$ cat src/rtl/updown_counter_pkg.sv
// Shared constants for the parametrised up/down counter family.
package updown_counter_pkg;

    localparam logic DIR_UP    = 1'b0;
    localparam logic DIR_DOWN  = 1'b1;
    localparam logic MODE_WRAP = 1'b0;
    localparam logic MODE_SAT  = 1'b1;

endpackage : updown_counter_pkg

$ cat src/rtl/updown_counter_next.sv
// Combinational next-count and terminal-count event logic for updown_counter_param.
module updown_counter_next
    import updown_counter_pkg::*;
#(
    parameter int          WIDTH     = 4,
    parameter int unsigned MAX_COUNT = (2 ** WIDTH) - 1
) (
    input  logic [WIDTH-1:0] count_i,
    input  logic             en_i,
    input  logic             sel_i,
    input  logic             mode_i,
    input  logic             load_i,
    input  logic [WIDTH-1:0] load_value_i,
    output logic [WIDTH-1:0] count_d_o,
    output logic             tc_d_o
);

    localparam logic [WIDTH-1:0] MAX_C  = WIDTH'(MAX_COUNT);
    localparam logic [WIDTH-1:0] ZERO_C = {WIDTH{1'b0}};
    localparam logic [WIDTH-1:0] ONE_C  = WIDTH'(1'b1);

    function automatic logic [WIDTH-1:0] clamp_to_max(input logic [WIDTH-1:0] value);
        if (value > MAX_C) begin
            return MAX_C;
        end else begin
            return value;
        end
    endfunction

    // Boundaries are compared against MAX_C explicitly so non-power-of-two ranges wrap correctly.
    always_comb begin
        count_d_o = count_i;
        tc_d_o    = 1'b0;
        if (load_i) begin
            count_d_o = clamp_to_max(load_value_i);
        end else if (en_i) begin
            if (sel_i == DIR_UP) begin
                if (count_i >= MAX_C) begin
                    tc_d_o    = 1'b1;
                    count_d_o = (mode_i == MODE_SAT) ? MAX_C : ZERO_C;
                end else begin
                    count_d_o = count_i + ONE_C;
                end
            end else begin
                if (count_i == ZERO_C) begin
                    tc_d_o    = 1'b1;
                    count_d_o = (mode_i == MODE_SAT) ? ZERO_C : MAX_C;
                end else begin
                    count_d_o = count_i - ONE_C;
                end
            end
        end else begin
            count_d_o = count_i;
            tc_d_o    = 1'b0;
        end
    end

endmodule : updown_counter_next

$ cat src/rtl/updown_counter_param.sv
// Parametrised up/down counter with wrap/saturate, load, boundary flags and tc pulse.
// Optional sticky ovf/udf status (with status_clr) when UPDOWN_COUNTER_STATUS_EN is defined.
module updown_counter_param
    import updown_counter_pkg::*;
#(
    parameter int          WIDTH       = 4,
    parameter int unsigned MAX_COUNT   = (2 ** WIDTH) - 1,
    parameter int unsigned RESET_VALUE = 0
) (
    input  logic             clk,
    input  logic             reset,
    input  logic             en,
    input  logic             sel,
    input  logic             mode,
    input  logic             load,
    input  logic [WIDTH-1:0] load_value,
    output logic [WIDTH-1:0] count,
    output logic             at_max,
    output logic             at_min,
    output logic             tc
`ifdef UPDOWN_COUNTER_STATUS_EN
   ,input  logic             status_clr,
    output logic             ovf,
    output logic             udf
`endif
);

    localparam logic [WIDTH-1:0] MAX_C   = WIDTH'(MAX_COUNT);
    localparam logic [WIDTH-1:0] RESET_C = WIDTH'(RESET_VALUE);

    logic [WIDTH-1:0] count_q;
    logic [WIDTH-1:0] count_d;
    logic             tc_q;
    logic             tc_d;

    updown_counter_next #(
        .WIDTH     (WIDTH),
        .MAX_COUNT (MAX_COUNT)
    ) u_next (
        .count_i      (count_q),
        .en_i         (en),
        .sel_i        (sel),
        .mode_i       (mode),
        .load_i       (load),
        .load_value_i (load_value),
        .count_d_o    (count_d),
        .tc_d_o       (tc_d)
    );

    // Count and terminal-count pulse registers.
    always_ff @(posedge clk or negedge reset) begin
        if (!reset) begin
            count_q <= RESET_C;
            tc_q    <= 1'b0;
        end else begin
            count_q <= count_d;
            tc_q    <= tc_d;
        end
    end

    assign count  = count_q;
    assign tc     = tc_q;
    assign at_max = (count_q == MAX_C);
    assign at_min = (count_q == {WIDTH{1'b0}});

`ifdef UPDOWN_COUNTER_STATUS_EN
    logic ovf_q;
    logic ovf_d;
    logic udf_q;
    logic udf_d;

    // A boundary event in the same cycle as status_clr keeps its flag set.
    always_comb begin
        ovf_d = ovf_q;
        udf_d = udf_q;
        if (tc_d && (sel == DIR_UP)) begin
            ovf_d = 1'b1;
        end else if (status_clr) begin
            ovf_d = 1'b0;
        end else begin
            ovf_d = ovf_q;
        end
        if (tc_d && (sel == DIR_DOWN)) begin
            udf_d = 1'b1;
        end else if (status_clr) begin
            udf_d = 1'b0;
        end else begin
            udf_d = udf_q;
        end
    end

    // Sticky overflow/underflow status registers.
    always_ff @(posedge clk or negedge reset) begin
        if (!reset) begin
            ovf_q <= 1'b0;
            udf_q <= 1'b0;
        end else begin
            ovf_q <= ovf_d;
            udf_q <= udf_d;
        end
    end

    assign ovf = ovf_q;
    assign udf = udf_q;
`endif

endmodule : updown_counter_param
$ cat config.mk
export PLATFORM = ihp-sg13g2
export DESIGN_NAME = updown_counter_param
export DESIGN_NICKNAME = d
export VERILOG_FILES = /design/src/rtl/updown_counter_pkg.sv /design/src/rtl/updown_counter_next.sv /design/src/rtl/updown_counter_param.sv
export SDC_FILE = /design/constraint.sdc
export NUM_CORES = 1
export LEC_CHECK = 0
export BUFFER_PORTS_ARGS = -buffer_cell sg13g2_buf_2
export CELL_PAD_IN_SITES_DETAIL_PLACEMENT = 1
export CELL_PAD_IN_SITES_GLOBAL_PLACEMENT = 2
export CORE_AREA = 35 35 98 101
export CTS_CLUSTER_DIAMETER = 120
export DETAILED_ROUTE_END_ITERATION = 8
export DIE_AREA = 0 0 133 136
export GPL_TIMING_DRIVEN = 0
export HOLD_SLACK_MARGIN = 0.02
export PLACE_DENSITY_LB_ADDON = 0.1
export SLEW_MARGIN = 40
export SYNTH_ARGS = -nofsm -noshare
export SYNTH_HDL_FRONTEND = slang
export SYNTH_HIERARCHICAL = 1
export SYNTH_SLANG_ARGS = --single-unit
$ cat constraint.sdc
create_clock -name clk -period 1.61 [get_ports clk]
set_clock_uncertainty 0.15 [all_clocks]
set_input_delay 0.322 -clock clk [delete_from_list [all_inputs] [get_ports clk]]
set_output_delay 0.322 -clock clk [all_outputs]
set_load 0.005 [all_outputs]
## Yosys cells after proc, flatten, opt, wreduce, memory -nomap -nowiden

Cells that the tools add are included.

- $add $sub $neg: 2
- $mul: 0
- Divide/modulo/power cells: 0
- Order comparisons: 1
- Equal/unequal tests: 1
- Shift-type cells: 0
- Multiplexer cells: 12
- Bitwise gates (word level): 0
- Reductions and logical operators: 2

Operators by type and width:

| cell | count |
|---|---|
| 4-bit 2-to-1 mux | 7 |
| 1-bit 2-to-1 mux | 5 |
| 4-bit by 1-bit adder with 4-bit output, second input constant | 1 |
| 4-bit equality test, second input constant | 1 |
| 4-bit greater-or-equal comparator, second input constant | 1 |
| 4-bit logical NOT | 1 |
| 4-bit by 1-bit subtractor with 4-bit output, second input constant | 1 |
| 2-bit nonzero test | 1 |

- Register bits: 5
- Bits in latches: 0
- Bits in writable memories: 0
- ROM bits: 0
- Input bits: 10
- Output and inout bits: 7
- Word-level logic and storage cells: 20
- Memories: 0

## Longest topological paths before layout

Gate-level depths: netlist of run 1.

- Depth in word-level cells: 5
- Gate-level depth with buffers: 4
- Gate-level depth less buffers: 4

## By module

The synthesis of run 1 kept the hierarchy.

By module, submodules not included:

| module | times used | cells an instance | area an instance (um^2) | seq. area each (um^2) |
|---|---|---|---|---|
| updown_counter_next | 1 | 47 | 457.1 | 0.0 |
| updown_counter_param | 1 | 7 | 281.2 | 244.9 |

## Least setup slack after synthesis of run 1

OpenSTA, ideal clock, no wires.

- Kind: reg-to-reg
- From: register count_q[1] (netlist: count[1])
- To: register count_q[0] (netlist: count[0])
- Setup time: 0.127 ns
- Data arrival time: 0.748 ns
- Data required time: 1.333 ns
- Path slack: 0.585 ns
- Cell stages (with the launch flop): 5
- Buffers on the path: 0
- Clock period less this slack: 1.025 ns
- Cell sequence: dfrbpq_1 > or2_2 > or4_1 > and4_1 > a22oi_1

- Cells in the longest elaborated chain, start to end: 5

RTL lines:

| what | RTL line | text |
|---|---|---|
| from (decl) | updown_counter_param.sv:31 | `logic [WIDTH-1:0] count_q;` |
| from (signal assigned) | updown_counter_param.sv:56 | `count_q <= count_d;` |
| 4-bit greater-or-equal comparator / 4-bit logical NOT (equally long branches) | updown_counter_next.sv:38, updown_counter_next.sv:45 |  |
| 4-bit 2-to-1 mux, on equally long branches | updown_counter_next.sv:38, updown_counter_next.sv:45 |  |
| 4-bit 2-to-1 mux * | updown_counter_next.sv:37 | `if (sel_i == DIR_UP) begin` |
| 4-bit 2-to-1 mux * | updown_counter_next.sv:36 | `end else if (en_i) begin` |
| 4-bit 2-to-1 mux * | updown_counter_next.sv:34 | `if (load_i) begin` |
| net count_d[0] | updown_counter_param.sv:32 | `logic [WIDTH-1:0] count_d;` |

The timed path passes the listed nets; every way through them passes the cells marked *. The select of a mux whose other input is x is not followed.
A chain may end at the register's enable or synchronous reset.

## Worst setup path after layout of run 1

- From: register count_q[0] (netlist: count[0])
- To: output at_max

- Cells in the longest elaborated chain, start to end: 1

RTL lines:

| what | RTL line | text |
|---|---|---|
| 4-bit equality test | updown_counter_param.sv:63 | `assign at_max = (count_q == MAX_C);` |
| to (decl) | updown_counter_param.sv:18 | `output logic at_max,` |

Every way passes these cells.

==> out/summary.txt, run 1 <==
status = completed
HP Start = load_value[0]
CP startpoint kind = flop
Routed WL = 2.47 mm
post-synthesis register bit count = 5
Synthesized Nets = 64
count leader, synth = o21ai_1
WS Path Type = flop to primary output
pwr dens = 368 mW/mm2
postcts setup bufs = 0
IO Pins = 17
Hold WS = 0.213 ns
Layout Nets = 90
worst slew pin tran = 0.173 ns
clk sinks = 5
port bufs = 16
critical path required time = 1.14 ns
# diodes = 0
worst-path fanout max = 8
synth-to-layout area growth = 29.0%
Vias = 479
final setup violation count = 0
Routed Antenna Nets = 0
max_cap viols = 0
Hold WC Path Type = input pin to flop
R2R Setup Slk = 0.38 ns
Initial DRC Count = 11
grt ovf = 0
H-tree level count = 1
Global Route Usage Sum = 1.89%
Ys Warns = 4
Crit Reg-Reg Startpoint = count[0]
CTS tree = built
Util after Layout = 25.0%
cts hold-fix bufs = 0
Mapped Cells = 54
Max-Slew Margin vs Limit = 93.1%
Die H = 136 um
worst vdd rail ir drop = 0.225 mV
Die X = 133 um
Avg WL per Cell = 31.3 um
share of the synthesized area in the top cell type = 33.2%
Hold EP = count[0]
syn avg cell area = 13.7 um2
core footprint = 0.00380 mm2
reg2reg path depth = 5
layout cell share with drive strength beyond 1 = 30.4%
Final Total Pwr = 351 uW
CP Capture Type = primary output
Post-DP HPWL = 2.07 mm
cell area after synthesis = 738 um2
initial antenna violation count = 0
vias per inst = 6.06
post-synth cell types = 22
top cells by area, synth = dfrbpq_1 33%, o21ai_1 8.6%, a21oi_1 4.9%
r2r endpoint = count[1]
cts repair resizes = 0
Final Slew Violations = 0
final hold violation count = 0
crit path time final = 1.32 ns
clk root buf = buf_2
CTS Buf Count = 3
# rows = 16
max-fanout violation count = 0
number of global-route vias before repair = 507
GP Congestion = 0.508
pin count of the biggest net entering global routing = 9
sequential element share of the synthesized area = 33.2%
worst skew pair latency = 0.14 ns
Top FF cell, synth = dfrbpq_1
fmax = 759 MHz
unrepaired setup endpoints after global routing = no
DRC viols = 0
CTS clk-pin slew, worst paths = 0.03 ns
Sum Neg Setup Slack = 0 ns
Final WS setup = 0.292 ns
hold depth = 3
most frequent cells after synthesis = 7 x o21ai_1, 5 x dfrbpq_1, 4 x a21oi_1, 4 x nand2b_1, 4 x nor2_1
area leader, netlist = dfrbpq_1
n_taps = 0
Leak = 172 nW
1st-pass router iterations = 3
starting density of the core = 19.4%
first-pass GRT wire length = 3.63 mm
Final Cycle Share = 81.8%
Clock Tree Buf Depth = 2
die area = 0.0181 mm2
worst slack, placed = 0.383 ns
arrival time at the worst endpoint = 0.85 ns
==> per-layer routing <==
layer   track usage (%)  routed length (um)
Metal2             4.89                1310
Metal3             2.91                1150
Metal4                0                   9
Metal5                0                   0
==> critical path: stages, from the launching register on <==
cell and delay (ns):
dfrbpq_1 0.23, buf_1 0.20, and4_1 0.20, buf_2 0.08
==> kinds of logic after synthesis <==
logic type | count (synthesis) | synth area share (%)
AOI/OAI and AO/OA | 17 | 23.6
and+or+nand+nor | 29 | 41.0
DFF | 5 | 33.2
buffers and inverters | 3 | 2.21
==> sequential cells by signal, summed over array words and instances (netlist names) <==
signal and cells:
count 4, tc 1
==> area by class of cell <==
class	count	area, um2
timing repair buffer	21	181
inverter	3	16.3
clock inverter	1	5.44
sequential	5	245
multi-input combinational	46	477
fill	311	2850
clock buffer	3	27.2
==> worst max-delay path by stage <==
stage	cells after the start	endpoint	slack, ns	from
floorplan	4	count[0]	0.59	count[1]
global placement	5	count[2]	0.40	sel
detailed placement	5	count[2]	0.38	count[2]
CTS	3	at_max	0.29	count[0]
global route	3	at_max	0.23	count[0]
finish	3	at_max	0.29	count[0]
==> layout by cell type (no fill, tap or decap) <==
master,Yosys,layout
buf_1,0,5
and3_1,2,2
inv_1,3,4
nand2b_1,4,4
nor3_1,3,3
a22oi_1,3,3
nand2_1,3,3
nor2_1,4,4
and4_1,2,2
a21oi_1,4,4
or2_1,2,2
nor2b_2,1,1
o21ai_1,7,7
buf_2,0,19
and2_2,1,1
or4_1,1,1
or2_2,1,1
nand3_1,1,1
nor4_2,1,1
a21o_1,1,1
dfrbpq_1,5,5
nand2b_2,1,1
nand4_1,2,2
a221oi_1,2,2
==> stage by stage <==
stage,area (um2),std cells
floorplan,738,54
global placement,884,70
detailed placement,920,75
CTS,953,79
global route,953,79
finish,953,79
==> power by group <==
group | switching [mW] | internal, mW
clock | 0.0293 | 0.0383
sequential | 0.00738 | 0.180
combinational | 0.0538 | 0.0423
total | 0.0904 | 0.260
Note: power is estimated with default switching activity, not from simulation.
==> run 2: changes to the inputs <==
Settings changed: ABC_AREA set to 1.
Clock period 1.61 ns to 1.3 ns, I/O delays scaled along.
==> out/summary.txt, run 2 <==
status = completed
pwr dens = 428 mW/mm2 (+16%)
unrepaired setup endpoints after global routing = no
syn avg cell area = 10.9 um2 (-20%)
reg2reg path depth = 9 (+4)
Leak = 168 nW (-1.8%)
Synthesized Nets = 82 (+28%)
share of the synthesized area in the top cell type = 31.3% (-1.9 points)
CP startpoint kind = flop
Vias = 448 (-6.5%)
Routed Antenna Nets = 0 (unchanged)
first-pass GRT wire length = 3.23 mm (-11%)
Final Total Pwr = 416 uW (+19%)
Sum Neg Setup Slack = 0 ns (unchanged)
Layout Nets = 104 (+16%)
worst slack, placed = 0.0675 ns (-0.315 ns)
Die H = 136 um (unchanged)
Max-Slew Margin vs Limit = 92.2% (-0.92 points)
H-tree level count = 1 (unchanged)
synth-to-layout area growth = 24.1%
Util after Layout = 25.6% (+0.52 points)
Initial DRC Count = 4 (-7)
max FFs per register = 4 (unchanged)
Layout fillers = 317 (+1.9%)
placed inst area = 936 um2 (+1.8%)
die area = 0.0181 mm2 (unchanged)
Hold WS = 0.136 ns (-0.0764 ns)
Mapped Cells = 72 (+33%)
grt ovf = 0 (unchanged)
post-synthesis register bit count = 5 (unchanged)
critical path required time = 1.17 ns (+0.03 ns)
Hold WC Path Type = input pin to flop
IO Pins = 17 (unchanged)
Post-DP HPWL = 1.84 mm (-11%)
commonest non-fill, non-tap cell in the layout = nand2_1
Final Cycle Share = 88.2%
most frequent cells in the layout = 23 x nand2_1, 19 x buf_2, 12 x inv_1
clk sinks = 5 (unchanged)
core footprint = 0.00380 mm2 (unchanged)
area leader, netlist = dfrbpq_1
cts hold-fix bufs = 0 (unchanged)
clk root buf = buf_2
# diodes = 0 (unchanged)
count leader, synth = nand2_1
Routed WL = 2.13 mm (-14%)
fmax = 872 MHz
Clock Tree Buf Depth = 2 (unchanged)
worst-path fanout max = 6 (-2)
1st-pass router iterations = 3 (unchanged)
CTS Buf Count = 3 (unchanged)
Setup crit end = count[1]
layout cell share with drive strength beyond 1 = 35.5% (+5.1 points)
sequential element share of the synthesized area = 31.3% (-1.9 points)
cell area after synthesis = 784 um2 (+6.1%)
number of global-route vias before repair = 514 (+1.4%)
worst skew pair latency = 0.14 ns (about the same)
WS Path Type = flop to flop
initial antenna violation count = 0 (unchanged)
crit path time final = 1.15 ns
starting density of the core = 20.6% (+1.2 points)
GP Congestion = 0.466 (-8.4%)
final setup violation count = 0 (unchanged)
most frequent cells after synthesis = 24 x nand2_1, 11 x inv_1, 6 x a21oi_1
# rows = 16 (unchanged)
Final WS setup = 0.153 ns (-0.139 ns)
Top FF cell, synth = dfrbpq_1
Crit Reg-Reg Startpoint = count[1]
Avg WL per Cell = 22.9 um (-27%)
DRC viols = 0 (unchanged)
Global Route Usage Sum = 1.65% (-0.24 points)
port bufs = 16 (unchanged)
post-synth cell types = 13 (-41%)
Die X = 133 um (unchanged)
Ys Warns = 4 (unchanged)
max-fanout violation count = 0 (unchanged)
Placed Cells = 89 (+19%)
fin area = 973 um2 (+2.1%)
worst slew pin tran = 0.196 ns (+0.0230 ns)
vias per inst = 4.82 (-21%)
worst vdd rail ir drop = 1.26 mV (+460%)
Non-Filler Instances = 93 (+18%)
CP Capture Type = flop
Final Slew Violations = 0 (unchanged)
CTS clk-pin slew, worst paths = 0.03 ns (about the same)
arrival time at the worst endpoint = 1.02 ns (+0.17 ns)
max_cap viols = 0 (unchanged)
final hold violation count = 0 (unchanged)
top cells by area, synth = dfrbpq_1 31%, nand2_1 22%, inv_1 7.6%
crit path from = count[1]
CTS tree = built
r2r endpoint = count[1]
pin count of the biggest net entering global routing = 9 (unchanged)
R2R Setup Slk = 0.15 ns (-0.23 ns)
n_taps = 0 (unchanged)
[run 2: metal layers]
layer   GRT usage (%)  vias up  wire [um]
Metal3           2.87        0        996
Metal1              -      266          -
Metal5              0        -          0
Metal2           3.83      182       1130
Metal4              0        0          0
[run 2: cell type report]
class / instances / area [um2] / share of cell area [%]
Timing Repair Buffer: 17 / 152 / 15.7
Inverter: 15 / 96.2 / 9.89
Sequential cell: 5 / 245 / 25.2
Clock buffer: 3 / 27.2 / 2.80
Multi-Input combinational cell: 52 / 446 / 45.9
Clock inverter: 1 / 5.44 / 0.560
[run 2: kinds of logic (layout without fill, tap and decap cells)]
kind of cell	after synthesis	count (layout)	synth area share, %
AO/OA/AOI/OAI	10	10	12.3
buffers and inverters	15	36	12.3
flip-flops	5	5	31.3
AND/OR/NAND/NOR	42	42	44.2
[run 2: worst min path at each step]
stage / start / end / depth (start not counted)
6_report: load_value[2] / count[2] / 3
5_1_grt: load_value[3] / count[3] / 3
4_1_cts: load_value[2] / count[2] / 3
3_5_place_dp: load_value[2] / count[2] / 3
3_3_place_gp: load_value[2] / count[2] / 3
2_1_floorplan: load / tc / 1
[run 2: worst max-delay path, stage by stage, from the launching register on]
cell and delay [ns]:
dfrbpq_1 0.24, nor2_2 0.09, inv_2 0.05, nor2_2 0.08
nand3_1 0.14, inv_1 0.09, nand2_2 0.06, nand3_1 0.05
nand2_1 0.05, nand2_1 0.03
[run 2: power by group]
group | total, mW | switching [mW] | internal, mW
clock | 0.0830 | 0.0354 | 0.0474
sequential | 0.240 | 0.0182 | 0.222
combinational | 0.0927 | 0.0516 | 0.0410
total | 0.416 | 0.105 | 0.310
[run 2: timing repair]
action / in CTS / in global routing
setup endpoints to repair: 0 / 2
setup buffers: 0 / 0
resized for setup: 0 / 1
==> run 3: changes to the inputs <==
Settings changed: CELL_PAD_IN_SITES_DETAIL_PLACEMENT 1 to not set, CELL_PAD_IN_SITES_GLOBAL_PLACEMENT 2 to not set, GPL_ROUTABILITY_DRIVEN set to 1, PLACE_DENSITY_LB_ADDON 0.1 to not set.
==> out/summary.txt, run 3 (synthesis gave the netlist of run 2 again) <==
status = completed
cts hold-fix bufs = 0 (unchanged)
port bufs = 16 (unchanged)
CP Capture Type = flop
Clock Tree Buf Depth = 2 (unchanged)
final setup violation count = 0 (unchanged)
Max-Slew Margin vs Limit = 92.6% (+0.44 points)
CTS clk-pin slew, worst paths = 0.04 ns (about the same)
CTS tree = built
Final Cycle Share = 87.6% (-0.59 points)
fmax = 878 MHz (+0.67%)
Initial DRC Count = 11 (+7)
worst vdd rail ir drop = 2.92 mV (+130%)
crit path from = count[0]
Die X = 133 um (unchanged)
cts repair resizes = 0 (unchanged)
die area = 0.0181 mm2 (unchanged)
r2r endpoint = count[0]
synth-to-layout area growth = 23.6%
# diodes = 0 (unchanged)
Hold WC Path Type = input pin to flop
pin count of the biggest net entering global routing = 9 (unchanged)
starting density of the core = 20.6% (unchanged)
clk root buf = buf_2
GP Congestion = 0.478 (+2.7%)
critical path required time = 1.18 ns (about the same)
vias per inst = 5.00 (+3.8%)
most frequent cells in the layout = 24 x nand2_1, 19 x buf_2, 12 x inv_1
n_taps = 0 (unchanged)
grt ovf = 0 (unchanged)
CP startpoint kind = flop
Layout Nets = 104 (unchanged)
IO Pins = 17 (unchanged)
pwr dens = 430 mW/mm2 (+0.54%)
Final Slew Violations = 0 (unchanged)
postcts setup bufs = 0 (unchanged)
DRC viols = 0 (unchanged)
CTS Buf Count = 3 (unchanged)
Final WS setup = 0.161 ns (+0.00765 ns)
Util after Layout = 25.5% (-0.095 points)
Sum Neg Setup Slack = 0 ns (unchanged)
max-fanout violation count = 0 (unchanged)
Global Route Usage Sum = 1.54% (-0.11 points)
Setup crit end = count[0]
1st-pass router iterations = 3 (unchanged)
WS Path Type = flop to flop
Avg WL per Cell = 22.0 um (-3.9%)
worst slack, placed = 0.115 ns (+0.0475 ns)
max_cap viols = 0 (unchanged)
H-tree level count = 1 (unchanged)
clk sinks = 5 (unchanged)
crit path time final = 1.14 ns (-0.00765 ns)
Post-DP HPWL = 1.74 mm (-5.6%)
Vias = 465 (+3.8%)
arrival time at the worst endpoint = 1.02 ns (about the same)
worst slew pin tran = 0.186 ns (-0.0109 ns)
layout cell share with drive strength beyond 1 = 34.4% (-1.1 points)
worst-path fanout max = 6 (unchanged)
# rows = 16 (unchanged)
R2R Setup Slk = 0.16 ns (about the same)
unrepaired setup endpoints after global routing = no
number of global-route vias before repair = 488 (-5.1%)
Routed Antenna Nets = 0 (unchanged)
initial antenna violation count = 0 (unchanged)
reg2reg path depth = 8 (-1)
first-pass GRT wire length = 2.92 mm (-9.6%)
Routed WL = 2.05 mm (-3.9%)
max FFs per register = 4 (unchanged)
worst skew pair latency = 0.14 ns (about the same)
final hold violation count = 0 (unchanged)
commonest non-fill, non-tap cell in the layout = nand2_1
Hold WS = 0.134 ns (-0.00258 ns)
Leak = 177 nW (+4.9%)
Crit Reg-Reg Startpoint = count[0]
Die H = 136 um (unchanged)
core footprint = 0.00380 mm2 (unchanged)
-- run 3: cell types whose count changed in the layout (fill, tap and decap cells not counted) --
cell / before / now
nand2_1: 23 / 24
nand2_2: 5 / 4
-- run 3: how the worst min path moves through the flow --
stage / from / to / slack (ns) / cells past startpoint
finish: load_value[2] / count[2] / 0.13 / 3
global placement: load_value[2] / count[2] / 0.28 / 3
detailed placement: load_value[2] / count[2] / 0.28 / 3
global route: load_value[2] / count[2] / 0.13 / 3
floorplan: load / tc / 0.17 / 1
CTS: load_value[3] / count[3] / 0.13 / 3
-- run 3: metrics by stage --
step	power [mW]	area, um2	cells
after detailed placement	0.336	936	89
after floorplan	0.293	784	72
final	0.417	969	93
after global placement	0.332	929	88
after global routing	0.445	969	93
after CTS	0.423	969	93
-- run 3: power by group --
group | internal, mW | switching, mW
Combinational | 0.0406 | 0.0523
Clock | 0.0475 | 0.0367
Sequential | 0.222 | 0.0174
-- run 3: cell type report --
type	instances	area, um2
clock inverters	1	5.44
clock buffers	3	27.2
fillers	289	2830
flip-flops and latches	5	245
repair buffers	17	152
inverters	15	96.2
multi-input cells	52	443
-- run 3: critical path: stages (launching register included) --
cell and delay (ns):
dfrbpq_1 0.25, nand2_1 0.13, nor2_1 0.11, inv_1 0.08
nor2_2 0.08, a21oi_2 0.08, nand2_1 0.06, nand2_1 0.05
nand2_1 0.03
-- run 3: layer usage --
layer | vias up | routed length, um | global-route usage (%)
Metal1 | 267 | - | -
Metal3 | 0 | 1000 | 2.68
Metal2 | 198 | 1050 | 3.60
Metal5 | - | 0 | 0
Metal4 | 0 | 0 | 0
